--- src/rtl/memory_bus_master_pkg.sv ---
// Shared definitions for the main-memory bus initiator: FSM state encoding,
// command encoding and the default bus width.
package memory_bus_master_pkg;

  localparam int DATAWIDTH_BUS_DEFAULT = 32;

  typedef enum logic [1:0] {
    ST_IDLE     = 2'b00,
    ST_WAIT_ACK = 2'b01,
    ST_RESP     = 2'b10
  } state_t;

  typedef enum logic {
    CMD_READ  = 1'b0,
    CMD_WRITE = 1'b1
  } cmd_t;

  // A bus access is legal only on a word boundary.
  function automatic logic is_word_aligned(input logic [1:0] addr_low);
    return (addr_low == 2'b00);
  endfunction

endpackage

--- src/rtl/memory_bus_timeout_counter.sv ---
// Saturating wait counter for the bus master. Cleared while idle, counts each
// strobe cycle without ACK, flags the last permitted cycle and never wraps.
// TIMEOUT_CYCLES must be at least 2 and fit in TO_CNT_W bits.
module memory_bus_timeout_counter #(
  parameter int TIMEOUT_CYCLES = 16,
  parameter int TO_CNT_W       = 5
) (
  input  logic clk,
  input  logic rst,
  input  logic clear,
  input  logic enable,
  output logic terminal
);

  localparam logic [TO_CNT_W-1:0] TC_VALUE = TO_CNT_W'(TIMEOUT_CYCLES - 1);

  logic [TO_CNT_W-1:0] count;

  // Count wait cycles, holding at the terminal value instead of wrapping.
  always_ff @(posedge clk) begin
    // NOTE: sequential state is always assigned with <= so every register
    // samples the pre-edge values of its neighbours.
    if (rst || clear) begin
      count <= '0;
    end else if (enable && (count != TC_VALUE)) begin
      count <= count + 1'b1;
    end
  end

  assign terminal = (count == TC_VALUE);

endmodule

--- src/rtl/memory_bus_master.sv ---
// Main-memory bus initiator. Takes one single-word read or write from the core,
// drives it onto the bus until ACK or timeout, then reports read data, a
// one-cycle DONE pulse and an error flag. Every output comes from a register.
module memory_bus_master
  import memory_bus_master_pkg::*;
#(
  parameter int DATAWIDTH_BUS  = DATAWIDTH_BUS_DEFAULT,
  parameter int TIMEOUT_CYCLES = 16,
  parameter int TO_CNT_W       = 5
) (
  input  logic                     MEMORY_BUS_MASTER_CLOCK_50,
  input  logic                     MEMORY_BUS_MASTER_RESET_InHigh,
  input  logic                     MEMORY_BUS_MASTER_START_In,
  input  logic                     MEMORY_BUS_MASTER_WE_In,
  input  logic [DATAWIDTH_BUS-1:0] MEMORY_BUS_MASTER_ADDR_InBUS,
  input  logic [DATAWIDTH_BUS-1:0] MEMORY_BUS_MASTER_WDATA_InBUS,
  output logic [DATAWIDTH_BUS-1:0] MEMORY_BUS_MASTER_RDATA_OutBUS,
  output logic                     MEMORY_BUS_MASTER_BUSY_Out,
  output logic                     MEMORY_BUS_MASTER_DONE_Out,
  output logic                     MEMORY_BUS_MASTER_ERR_Out,
  output logic [DATAWIDTH_BUS-1:0] MEMORY_BUS_MASTER_MEM_ADDRESS_OutBUS,
  output logic [DATAWIDTH_BUS-1:0] MEMORY_BUS_MASTER_MEM_data_OutBUS,
  output logic                     MEMORY_BUS_MASTER_MEM_RD_Out,
  output logic                     MEMORY_BUS_MASTER_MEM_WR_Out,
  input  logic [DATAWIDTH_BUS-1:0] MEMORY_BUS_MASTER_MEM_data_InBUS,
  input  logic                     MEMORY_BUS_MASTER_MEM_ACK_In
);

  state_t state;
  cmd_t   cmd;
  logic   cnt_clear;
  logic   cnt_enable;
  logic   cnt_terminal;

  assign cmd        = cmd_t'(MEMORY_BUS_MASTER_WE_In);
  assign cnt_clear  = (state == ST_IDLE);
  assign cnt_enable = (state == ST_WAIT_ACK) && !MEMORY_BUS_MASTER_MEM_ACK_In;

  memory_bus_timeout_counter #(
    .TIMEOUT_CYCLES (TIMEOUT_CYCLES),
    .TO_CNT_W       (TO_CNT_W)
  ) u_timeout_counter (
    .clk      (MEMORY_BUS_MASTER_CLOCK_50),
    .rst      (MEMORY_BUS_MASTER_RESET_InHigh),
    .clear    (cnt_clear),
    .enable   (cnt_enable),
    .terminal (cnt_terminal)
  );

  // Transaction FSM; all bus and core-side outputs are registered here.
  always_ff @(posedge MEMORY_BUS_MASTER_CLOCK_50) begin
    if (MEMORY_BUS_MASTER_RESET_InHigh) begin
      state                                <= ST_IDLE;
      MEMORY_BUS_MASTER_RDATA_OutBUS       <= '0;
      MEMORY_BUS_MASTER_BUSY_Out           <= 1'b0;
      MEMORY_BUS_MASTER_DONE_Out           <= 1'b0;
      MEMORY_BUS_MASTER_ERR_Out            <= 1'b0;
      MEMORY_BUS_MASTER_MEM_ADDRESS_OutBUS <= '0;
      MEMORY_BUS_MASTER_MEM_data_OutBUS    <= '0;
      MEMORY_BUS_MASTER_MEM_RD_Out         <= 1'b0;
      MEMORY_BUS_MASTER_MEM_WR_Out         <= 1'b0;
    end else begin
      // DONE is a single-cycle pulse; only a completing transition raises it.
      MEMORY_BUS_MASTER_DONE_Out <= 1'b0;

      case (state)
        ST_IDLE: begin
          if (MEMORY_BUS_MASTER_START_In) begin
            MEMORY_BUS_MASTER_BUSY_Out <= 1'b1;
            if (is_word_aligned(MEMORY_BUS_MASTER_ADDR_InBUS[1:0])) begin
              MEMORY_BUS_MASTER_MEM_ADDRESS_OutBUS <= MEMORY_BUS_MASTER_ADDR_InBUS;
              MEMORY_BUS_MASTER_MEM_data_OutBUS    <= MEMORY_BUS_MASTER_WDATA_InBUS;
              MEMORY_BUS_MASTER_MEM_RD_Out         <= (cmd == CMD_READ);
              MEMORY_BUS_MASTER_MEM_WR_Out         <= (cmd == CMD_WRITE);
              state                                <= ST_WAIT_ACK;
            end else begin
              // Misaligned: never touches the bus, completes with an error.
              MEMORY_BUS_MASTER_ERR_Out      <= 1'b1;
              MEMORY_BUS_MASTER_RDATA_OutBUS <= '0;
              MEMORY_BUS_MASTER_DONE_Out     <= 1'b1;
              state                          <= ST_RESP;
            end
          end
        end

        ST_WAIT_ACK: begin
          if (MEMORY_BUS_MASTER_MEM_ACK_In) begin
            // Writes leave RDATA at whatever the last read returned.
            if (MEMORY_BUS_MASTER_MEM_RD_Out) begin
              MEMORY_BUS_MASTER_RDATA_OutBUS <= MEMORY_BUS_MASTER_MEM_data_InBUS;
            end
            MEMORY_BUS_MASTER_MEM_RD_Out <= 1'b0;
            MEMORY_BUS_MASTER_MEM_WR_Out <= 1'b0;
            MEMORY_BUS_MASTER_ERR_Out    <= 1'b0;
            MEMORY_BUS_MASTER_DONE_Out   <= 1'b1;
            state                        <= ST_RESP;
          end else if (cnt_terminal) begin
            MEMORY_BUS_MASTER_MEM_RD_Out   <= 1'b0;
            MEMORY_BUS_MASTER_MEM_WR_Out   <= 1'b0;
            MEMORY_BUS_MASTER_ERR_Out      <= 1'b1;
            MEMORY_BUS_MASTER_RDATA_OutBUS <= '0;
            MEMORY_BUS_MASTER_DONE_Out     <= 1'b1;
            state                          <= ST_RESP;
          end
        end

        ST_RESP: begin
          // START and ACK are both ignored here; ERR and RDATA keep their values.
          MEMORY_BUS_MASTER_BUSY_Out <= 1'b0;
          state                      <= ST_IDLE;
        end

        default: begin
          MEMORY_BUS_MASTER_BUSY_Out   <= 1'b0;
          MEMORY_BUS_MASTER_MEM_RD_Out <= 1'b0;
          MEMORY_BUS_MASTER_MEM_WR_Out <= 1'b0;
          state                        <= ST_IDLE;
        end
      endcase
    end
  end

endmodule

--- config.mk ---
export PLATFORM = asap7
export DESIGN_NAME = memory_bus_master
export DESIGN_NICKNAME = d
export VERILOG_FILES = /design/src/rtl/memory_bus_master_pkg.sv /design/src/rtl/memory_bus_timeout_counter.sv /design/src/rtl/memory_bus_master.sv
export SDC_FILE = /design/constraint.sdc
export NUM_CORES = 1
export LEC_CHECK = 0
export ABC_AREA = 1
export BUFFER_PORTS_ARGS = -buffer_cell BUFx2_ASAP7_75t_R
export CAP_MARGIN = 20
export CORE_MARGIN = 0.75
export CORE_UTILIZATION = 36
export CORNER = TC
export CTS_BUF_LIST = BUFx16f_ASAP7_75t_R
export DETAILED_ROUTE_END_ITERATION = 6
export PLACE_DENSITY = 0.7
export SLEW_MARGIN = 20
export SYNTH_ARGS = -nofsm -noshare
export SYNTH_HDL_FRONTEND = slang
export SYNTH_HIERARCHICAL = 1
export SYNTH_MINIMUM_KEEP_SIZE = 0
export SYNTH_SLANG_ARGS = --single-unit
--- constraint.sdc ---
# times in ps, capacitances in fF
create_clock -name MEMORY_BUS_MASTER_CLOCK_50 -period 450 [get_ports MEMORY_BUS_MASTER_CLOCK_50]
set_input_delay 0 -clock MEMORY_BUS_MASTER_CLOCK_50 [delete_from_list [all_inputs] [get_ports MEMORY_BUS_MASTER_CLOCK_50]]
set_output_delay 0 -clock MEMORY_BUS_MASTER_CLOCK_50 [all_outputs]
set_load 10 [all_outputs]
==> results of run 1 <==
-- cell usage after synthesis, drive strengths merged --
master,instances,area (um^2)
AND2,2,0.1750
AND3,27,2.362
AND4,1,0.1021
AOI21,40,4.666
AOI211,3,0.5249
BUF,45,4.768
DFFHQN,108,31.49
INV,129,5.832
NAND2,6,0.6998
NAND3,23,6.444
NOR2,14,1.575
NOR3,1,0.1604
OA21,124,12.66
OA211,1,0.1166
OAI21,37,4.316
OR3,14,1.225
XOR2,1,0.1604
-- flip-flops by register name, indices dropped and copies added (netlist names) --
name,flops
MEMORY_BUS_MASTER_DONE_Out,1
MEMORY_BUS_MASTER_ERR_Out,1
MEMORY_BUS_MASTER_MEM_WR_Out,1
state,2
u_timeout_counter/count,5
MEMORY_BUS_MASTER_RDATA_OutBUS,32
MEMORY_BUS_MASTER_BUSY_Out,1
MEMORY_BUS_MASTER_MEM_RD_Out,1
MEMORY_BUS_MASTER_MEM_data_OutBUS,32
MEMORY_BUS_MASTER_MEM_ADDRESS_OutBUS,32
-- area by class of cell --
type	count	area [um^2]
Fill cell	962	105.1
Timing Repair Buffer	372	27.95
Tap cell	108	3.149
Inverter	129	5.847
Multi-Input combinational cell	294	35.18
Clock buffer	11	3.528
Clock inverter	5	1.152
Sequential cell	108	31.49
-- how the worst min path moves through the flow --
stage | from | end | slack, ps
floorplan | MEMORY_BUS_MASTER_ADDR_InBUS[10] | MEMORY_BUS_MASTER_MEM_ADDRESS_OutBUS[10] | 11
global placement | MEMORY_BUS_MASTER_WDATA_InBUS[11] | MEMORY_BUS_MASTER_MEM_data_OutBUS[11] | 27
detailed placement | MEMORY_BUS_MASTER_ADDR_InBUS[15] | MEMORY_BUS_MASTER_MEM_ADDRESS_OutBUS[15] | 28
CTS | MEMORY_BUS_MASTER_MEM_data_InBUS[0] | MEMORY_BUS_MASTER_RDATA_OutBUS[0] | 0.09
global route | MEMORY_BUS_MASTER_MEM_data_InBUS[8] | MEMORY_BUS_MASTER_RDATA_OutBUS[8] | 2
finish | MEMORY_BUS_MASTER_MEM_data_InBUS[17] | MEMORY_BUS_MASTER_RDATA_OutBUS[17] | 2
-- through the flow --
step	area (um^2)	hold WS (ps)	std cells	setup WS (ps)
after floorplan	77.27	10.84	576	168.2
after detailed placement	91.17	27.54	847	98.22
after global placement	91.17	27.29	847	104.9
after global routing	108.3	2.390	1027	79.48
after CTS	107.6	0.09284	1024	92.81
final	108.3	2.391	1027	90.51
-- routing by layer --
metal	part of all wire, %	vias to the layer above
M7	0	-
M6	0	0
M5	3.6	2
M4	8.6	99
M3	48	345
M2	40	3188
M1	-	2489
-- power by group through the flow --
| stage | Sequential [mW] | Combinational [mW] | Clock [mW] |
|---|---|---|---|
| detailed placement | 0.313 | 0.132 | 0 |
| floorplan | 0.312 | 0.108 | 0 |
| global route | 0.305 | 0.164 | 0.310 |
| global placement | 0.313 | 0.132 | 0 |
| finish | 0.305 | 0.158 | 0.296 |
| CTS | 0.305 | 0.156 | 0.301 |
-- tightest hold or removal path, delay by kind of cell --
family / cells / cell delay (ps)
compound gates: 1 / 9
buf+inv: 3 / 39
simple gates: 1 / 16
-- cell usage in the layout, fill, tap and decap left out, drive strengths merged, types with 2 or more instances in the layout --
master / instances
AOI211: 3
DFFHQN: 108
NAND3: 23
INV: 131
OA21: 124
BUF: 383
NAND2: 6
OAI21: 37
AND2: 2
AOI21: 40
OR3: 14
AND3: 27
NOR2: 14
CKINVDC: 3
-- cell families after synthesis --
logic type                after synthesis  share of synthesized area, %
AOI/OAI and AO/OA                     205                         28.83
xor gates and xnor gates                1                        0.2075
buffers and inverters                 174                         13.72
DFF                                   108                         40.75
and+or+nand+nor                        88                         16.49
==> results_dict.tcl, run 1 <==
set metrics [dict create \
    status "complete, no violations" \
    drtAntennaViolNets 0 \
    clk_pin_slew_worst_paths_ps 15 \
    vias 6123 \
    maxCapViolCount 0 \
    worstMarginPinSlew_ps 168.1 \
    setup_viol_count_final 0 \
    clock-sinks 108 \
    rsz0062_at_grt "false" \
    seq_area_frac_synth_pct 40.75 \
    grt.total_usage_pct 8.432 \
    io_buffers 201 \
    diodes 0 \
    drt_iter0_drc 64 \
    finClkSkew_ps 3.662 \
    crit_arrival_ps 400 \
    internal_power_uw 538.9 \
    ios 202 \
    synth-seq-cells 108 \
    die-area_um2 260.8 \
    worstSkewPairLatency_ps 49 \
    r2r_end "MEMORY_BUS_MASTER_RDATA_OutBUS[25]" \
    p_clk_share_pct 39.0 \
    start_util_pct 36.22 \
    syn_area_um2 77.27 \
    route.m3.wl_um 850 \
    worst-path-stages 7 \
    cp_max_fo 23 \
    grt_max_degree 66 \
    syn_inst 576 \
    route.m4.wl_um 153 \
    hold_depth 5 \
    critPathTopFamily "simple AND/OR/NAND/NOR gates" \
    synth.distinct_cells 28 \
    clock_path_buffers 2 \
    hp-class "primary input to flip-flop" \
    cts_made_buffers 9 \
    p_sw_share_pct 29.02 \
    detail_route.wl_per_cell_um 1.723 \
    syn_to_final_growth_pct 40.15 \
    rr_startpoint "state[1]" \
    seqPwrFrac_pct 40.2 \
    slowest_delay_ps 89 \
    startpoint_type "flip-flop" \
    p_switching_uw 220.4 \
    cp.required_ps 491 \
    postCtsHoldBufs 161 \
    grt_first_pass_wirelength_um 2891 \
    slowest_stage "DFFHQNx1" \
    maxSlewViolCount 0 \
    grt_pass1_vias 6114 \
    cp-end-kind "flip-flop" \
    power_uw 759.4 \
    fin_crit_sh_pct 79.89 \
    startpoint "state[1]" \
    crit_type "flip-flop to flip-flop" \
    hpwl_um 1118 \
    power_frac_comb_pct 20.8 \
    cts_setup_buffers 0 \
    die_w_um 16.15 \
    slew_headroom_pct 47.46 \
    r2r_cells 7 \
    cts_resized 0 \
    gr-usage-m4_pct 2.591 \
    power_density_nw_per_um2 7012 \
    use_m2_pct 19.05 \
    drc 0 \
    dr.pass1.iters 4 \
    power.static_leakage_nw 104.7 \
    timing.final.crit_period_ps 359.5 \
    grt_busiest_layer "M2" \
    crit_chain "INVx6, NOR2x2, AND3x1, INVx2, BUFx6f, NAND3x1, AOI21x1" \
    cts_tree "built" \
    critPathCapture "MEMORY_BUS_MASTER_RDATA_OutBUS[25]" \
    overflow 0 \
    final_nets 1015 \
    post-route-util_pct 50.76 \
    yosys_warnings 33 \
    viasPerCell 5.962 \
    final.setup.tns_ps 0 \
    r2r_slack_ps 91 \
    rows 54 \
    cp_num_buf_inv 3 \
    hold_viol_final 0 \
    syn-num-nets 677 \
    grtUsagem3_pct 17.01 \
    routed_wl_um 1770 \
    avgSynthCellArea_um2 0.1342 \
    wl_m2_um 701 \
    fmax_ghz 2.782 \
    die_y_um 16.15 \
    coreArea_um2 213.4 \
    clock-root-buffer "BUFx16f" \
    ir_drop_mv 2.705 \
    drive_gt1_share_pct 60.17 \
    htreeDepth 3 \
    place.gp.congestion 0.5331 \
]
No activity file was read; power rests on OpenSTA's default activity.
==> inputs of run 2 (changes only) <==
Settings changed: ABC_AREA 1 to 0, PLACE_DENSITY 0.7 to 0.72.
Clock period 450 ps to 333 ps, I/O delays scaled along.
==> run 2 against run 1 <==
  * Die area decreased by 13%
  * Combinational power about the same
  * Sequential power increased by 35%
  * Worst hold slack improved by 0.87 ps
  * Via count decreased by 12%
  * Clock skew increased by 0.68 ps
  * Critical path type unchanged
  * Critical path depth unchanged
  * Setup slack got worse by 64 ps
  * Cell area decreased by 18%
  * Routed wire length decreased by 15%
  * Core utilization decreased by 1.2 points
==> results_dict.tcl, run 2 <==
set metrics [dict create \
    dr.pass1.iters 3 \
    p_sw_share_pct 27.80 \
    layout_common_cells "BUFx2, INVx1, DFFHQNx1, OA211x2, OR2x2" \
    drt_iter0_drc 174 \
    syn-num-nets 609 \
    rsz0062_at_grt "false" \
    cts_tree "built" \
    clock-root-buffer "BUFx16f" \
    register_area_um2 31.49 \
    reg.largest.list "MEMORY_BUS_MASTER_MEM_ADDRESS_OutBUS: 32 flops, MEMORY_BUS_MASTER_MEM_data_OutBUS: 32 flops, MEMORY_BUS_MASTER_RDATA_OutBUS: 32 flops" \
    worstMarginPinSlew_ps 156.6 \
    finClkSkew_ps 4.339 \
    fin_crit_sh_pct 91.92 \
    syn_area_um2 66.06 \
    clk_pin_slew_worst_paths_ps 13 \
    rows 49 \
    grt_pass1_vias 5114 \
    holdPathEnd "state[0]" \
    grt_max_degree 64 \
    synth-seq-cells 108 \
    cts_made_buffers 9 \
    crit_arrival_ps 343 \
    die_y_um 15.05 \
    slew_headroom_pct 51.08 \
    synth_top_cell_area_share_pct 47.67 \
    maxCapViolCount 0 \
    cp.required_ps 370 \
    power.static_leakage_nw 89.57 \
    final-instance-count-excl-fill 844 \
    syn_inst 508 \
    placed_area_um2 81.55 \
    worstSkewPairLatency_ps 49 \
    cts_setup_buffers 0 \
    drive_gt1_share_pct 60.32 \
    r2r_slack_ps 27 \
    grt_first_pass_wirelength_um 2404 \
    synth-main-ff-cell "DFFHQNx1" \
    hold_viol_final 0 \
    synth_area_leaders "DFFHQNx1, OA211x2, OR2x2" \
    cp-end-kind "flip-flop" \
    clock-sinks 108 \
    vias 5395 \
    hp-class "primary input to flip-flop" \
    hold_start "MEMORY_BUS_MASTER_MEM_ACK_In" \
    r2r_cells 7 \
    io_buffers 201 \
    drc 0 \
    dpl.cell_count 780 \
    ir_drop_mv 4.605 \
    die-area_um2 226.4 \
    detail_route.wl_per_cell_um 1.793 \
    htreeDepth 3 \
    rr_startpoint "u_timeout_counter/count[1]" \
    synth_top_area_cell "DFFHQNx1" \
    drtAntennaViolNets 0 \
    overflow 0 \
    p_clk_share_pct 37.9 \
    diodes 0 \
    routed_wl_um 1513 \
    timing.final.crit_period_ps 306.1 \
    r2r_end "MEMORY_BUS_MASTER_RDATA_OutBUS[4]" \
    startpoint "u_timeout_counter/count[1]" \
    power_density_nw_per_um2 10360 \
    die_w_um 15.05 \
    p_switching_uw 254.9 \
    multi_input_area_um2 26.01 \
    hold_depth 4 \
    seq_area_frac_synth_pct 47.67 \
    final_common_cell "BUFx2" \
    coreArea_um2 178.6 \
    cp_max_fo 14 \
    fmax_ghz 3.267 \
    final.setup.tns_ps 0 \
    place.gp.congestion 0.5419 \
    synth.distinct_cells 30 \
    viasPerCell 6.392 \
    seqPwrFrac_pct 44.8 \
    hpwl_um 1035 \
    ios 202 \
    maxSlewViolCount 0 \
    start_util_pct 36.99 \
    stdcell_area_um2 88.47 \
    clock_path_buffers 2 \
    crit_type "flip-flop to flip-flop" \
    async_flop_share_pct 0 \
    setup_viol_count_final 0 \
    status "complete, no violations" \
    fillers 883 \
    syn_to_final_growth_pct 33.92 \
    grt.total_usage_pct 8.060 \
    netlist_top_cells_count "DFFHQNx1, INVx1, OA211x2" \
    avgSynthCellArea_um2 0.1300 \
    final_nets 842 \
    startpoint_type "flip-flop" \
    yosys_warnings 33 \
    power_frac_comb_pct 17.3 \
    internal_power_uw 661.9 \
]
## run 2: changes by cell type in the layout (fill, tap and decap cells not counted), sizes merged, moves of 11 or more
| cell | before | now |
|---|---|---|
| OA21 | 124 | 3 |
| BUF | 383 | 271 |
| OA211 | 1 | 65 |
| OR2 | 0 | 62 |
| AOI21 | 40 | 2 |
| OAI21 | 37 | 0 |
| AO21 | 0 | 26 |
| AND5 | 0 | 24 |
| AND3 | 27 | 4 |
| NAND3 | 23 | 2 |
| NOR2 | 14 | 27 |
| AO32 | 0 | 11 |
| INV | 131 | 120 |
## run 2: kinds of logic after synthesis
| kind of cell | count (synthesis) | share of synthesized area, % |
|---|---|---|
| DFF | 108 | 47.67 |
| buffers and inverters | 153 | 12.96 |
| AOI/OAI and AO/OA | 110 | 19.20 |
| and+or+nand+nor | 137 | 20.17 |
## run 2: worst max-delay path by stage
stage	endpoint	slack (ps)	cells past startpoint
6_report	MEMORY_BUS_MASTER_RDATA_OutBUS[4]	27	7
5_1_grt	MEMORY_BUS_MASTER_RDATA_OutBUS[7]	21	7
2_1_floorplan	MEMORY_BUS_MASTER_RDATA_OutBUS[10]	45	9
3_3_place_gp	MEMORY_BUS_MASTER_RDATA_OutBUS[2]	36	7
4_1_cts	MEMORY_BUS_MASTER_RDATA_OutBUS[4]	31	7
3_5_place_dp	MEMORY_BUS_MASTER_RDATA_OutBUS[4]	29	7
## run 2: final cells by class
type,count,area share [%]
clock buffer,9,3.263
inverter,113,5.702
multi-input combinational,247,29.40
sequential,108,35.60
tap,98,3.230
timing repair buffer,262,22.20
clock inverter,7,0.6098
## run 2: worst max-delay path, cell delays in order (launching register included)
cell and delay [ps]:
DFFHQNx1 68, NOR2x2 19, AND4x1 30, OR3x1 32, OA21x2 32, NAND3x2 42, BUFx3 39, AO21x2 24
## run 2: metrics by stage
stage               hold WS (ps)  util (%)  setup slack, ps  total power [mW]
floorplan                  6.951         -            44.71            0.5318
global placement           24.19     45.66            36.07            0.5709
detailed placement         23.99     45.66            29.24            0.5710
CTS                       0.7041     49.53            30.92            0.9215
global route               2.144     49.53            21.14            0.9381
finish                     3.261     49.53            26.91            0.9168
## run 2: repair_timing
item,CTS,global route
gates resized for setup,0,0
hold endpoints to repair,36,0
hold buffers,48,0
## run 2: power by group through the flow
stage,logic [mW],clock network [mW],registers (mW)
6_report,0.159,0.347,0.411
5_1_grt,0.164,0.363,0.411
4_1_cts,0.159,0.351,0.412
3_5_place_dp,0.149,0,0.422
3_3_place_gp,0.149,0,0.422
2_1_floorplan,0.111,0,0.421
## run 2: metal layers
| metal | GRT usage [%] | wire, um |
|---|---|---|
| M2 | 19.48 | 633 |
| M3 | 13.94 | 640 |
| M4 | 4.017 | 182 |
| M5 | 2.350 | 57 |
| M6 | 0 | 0 |
| M7 | 0 | 0 |
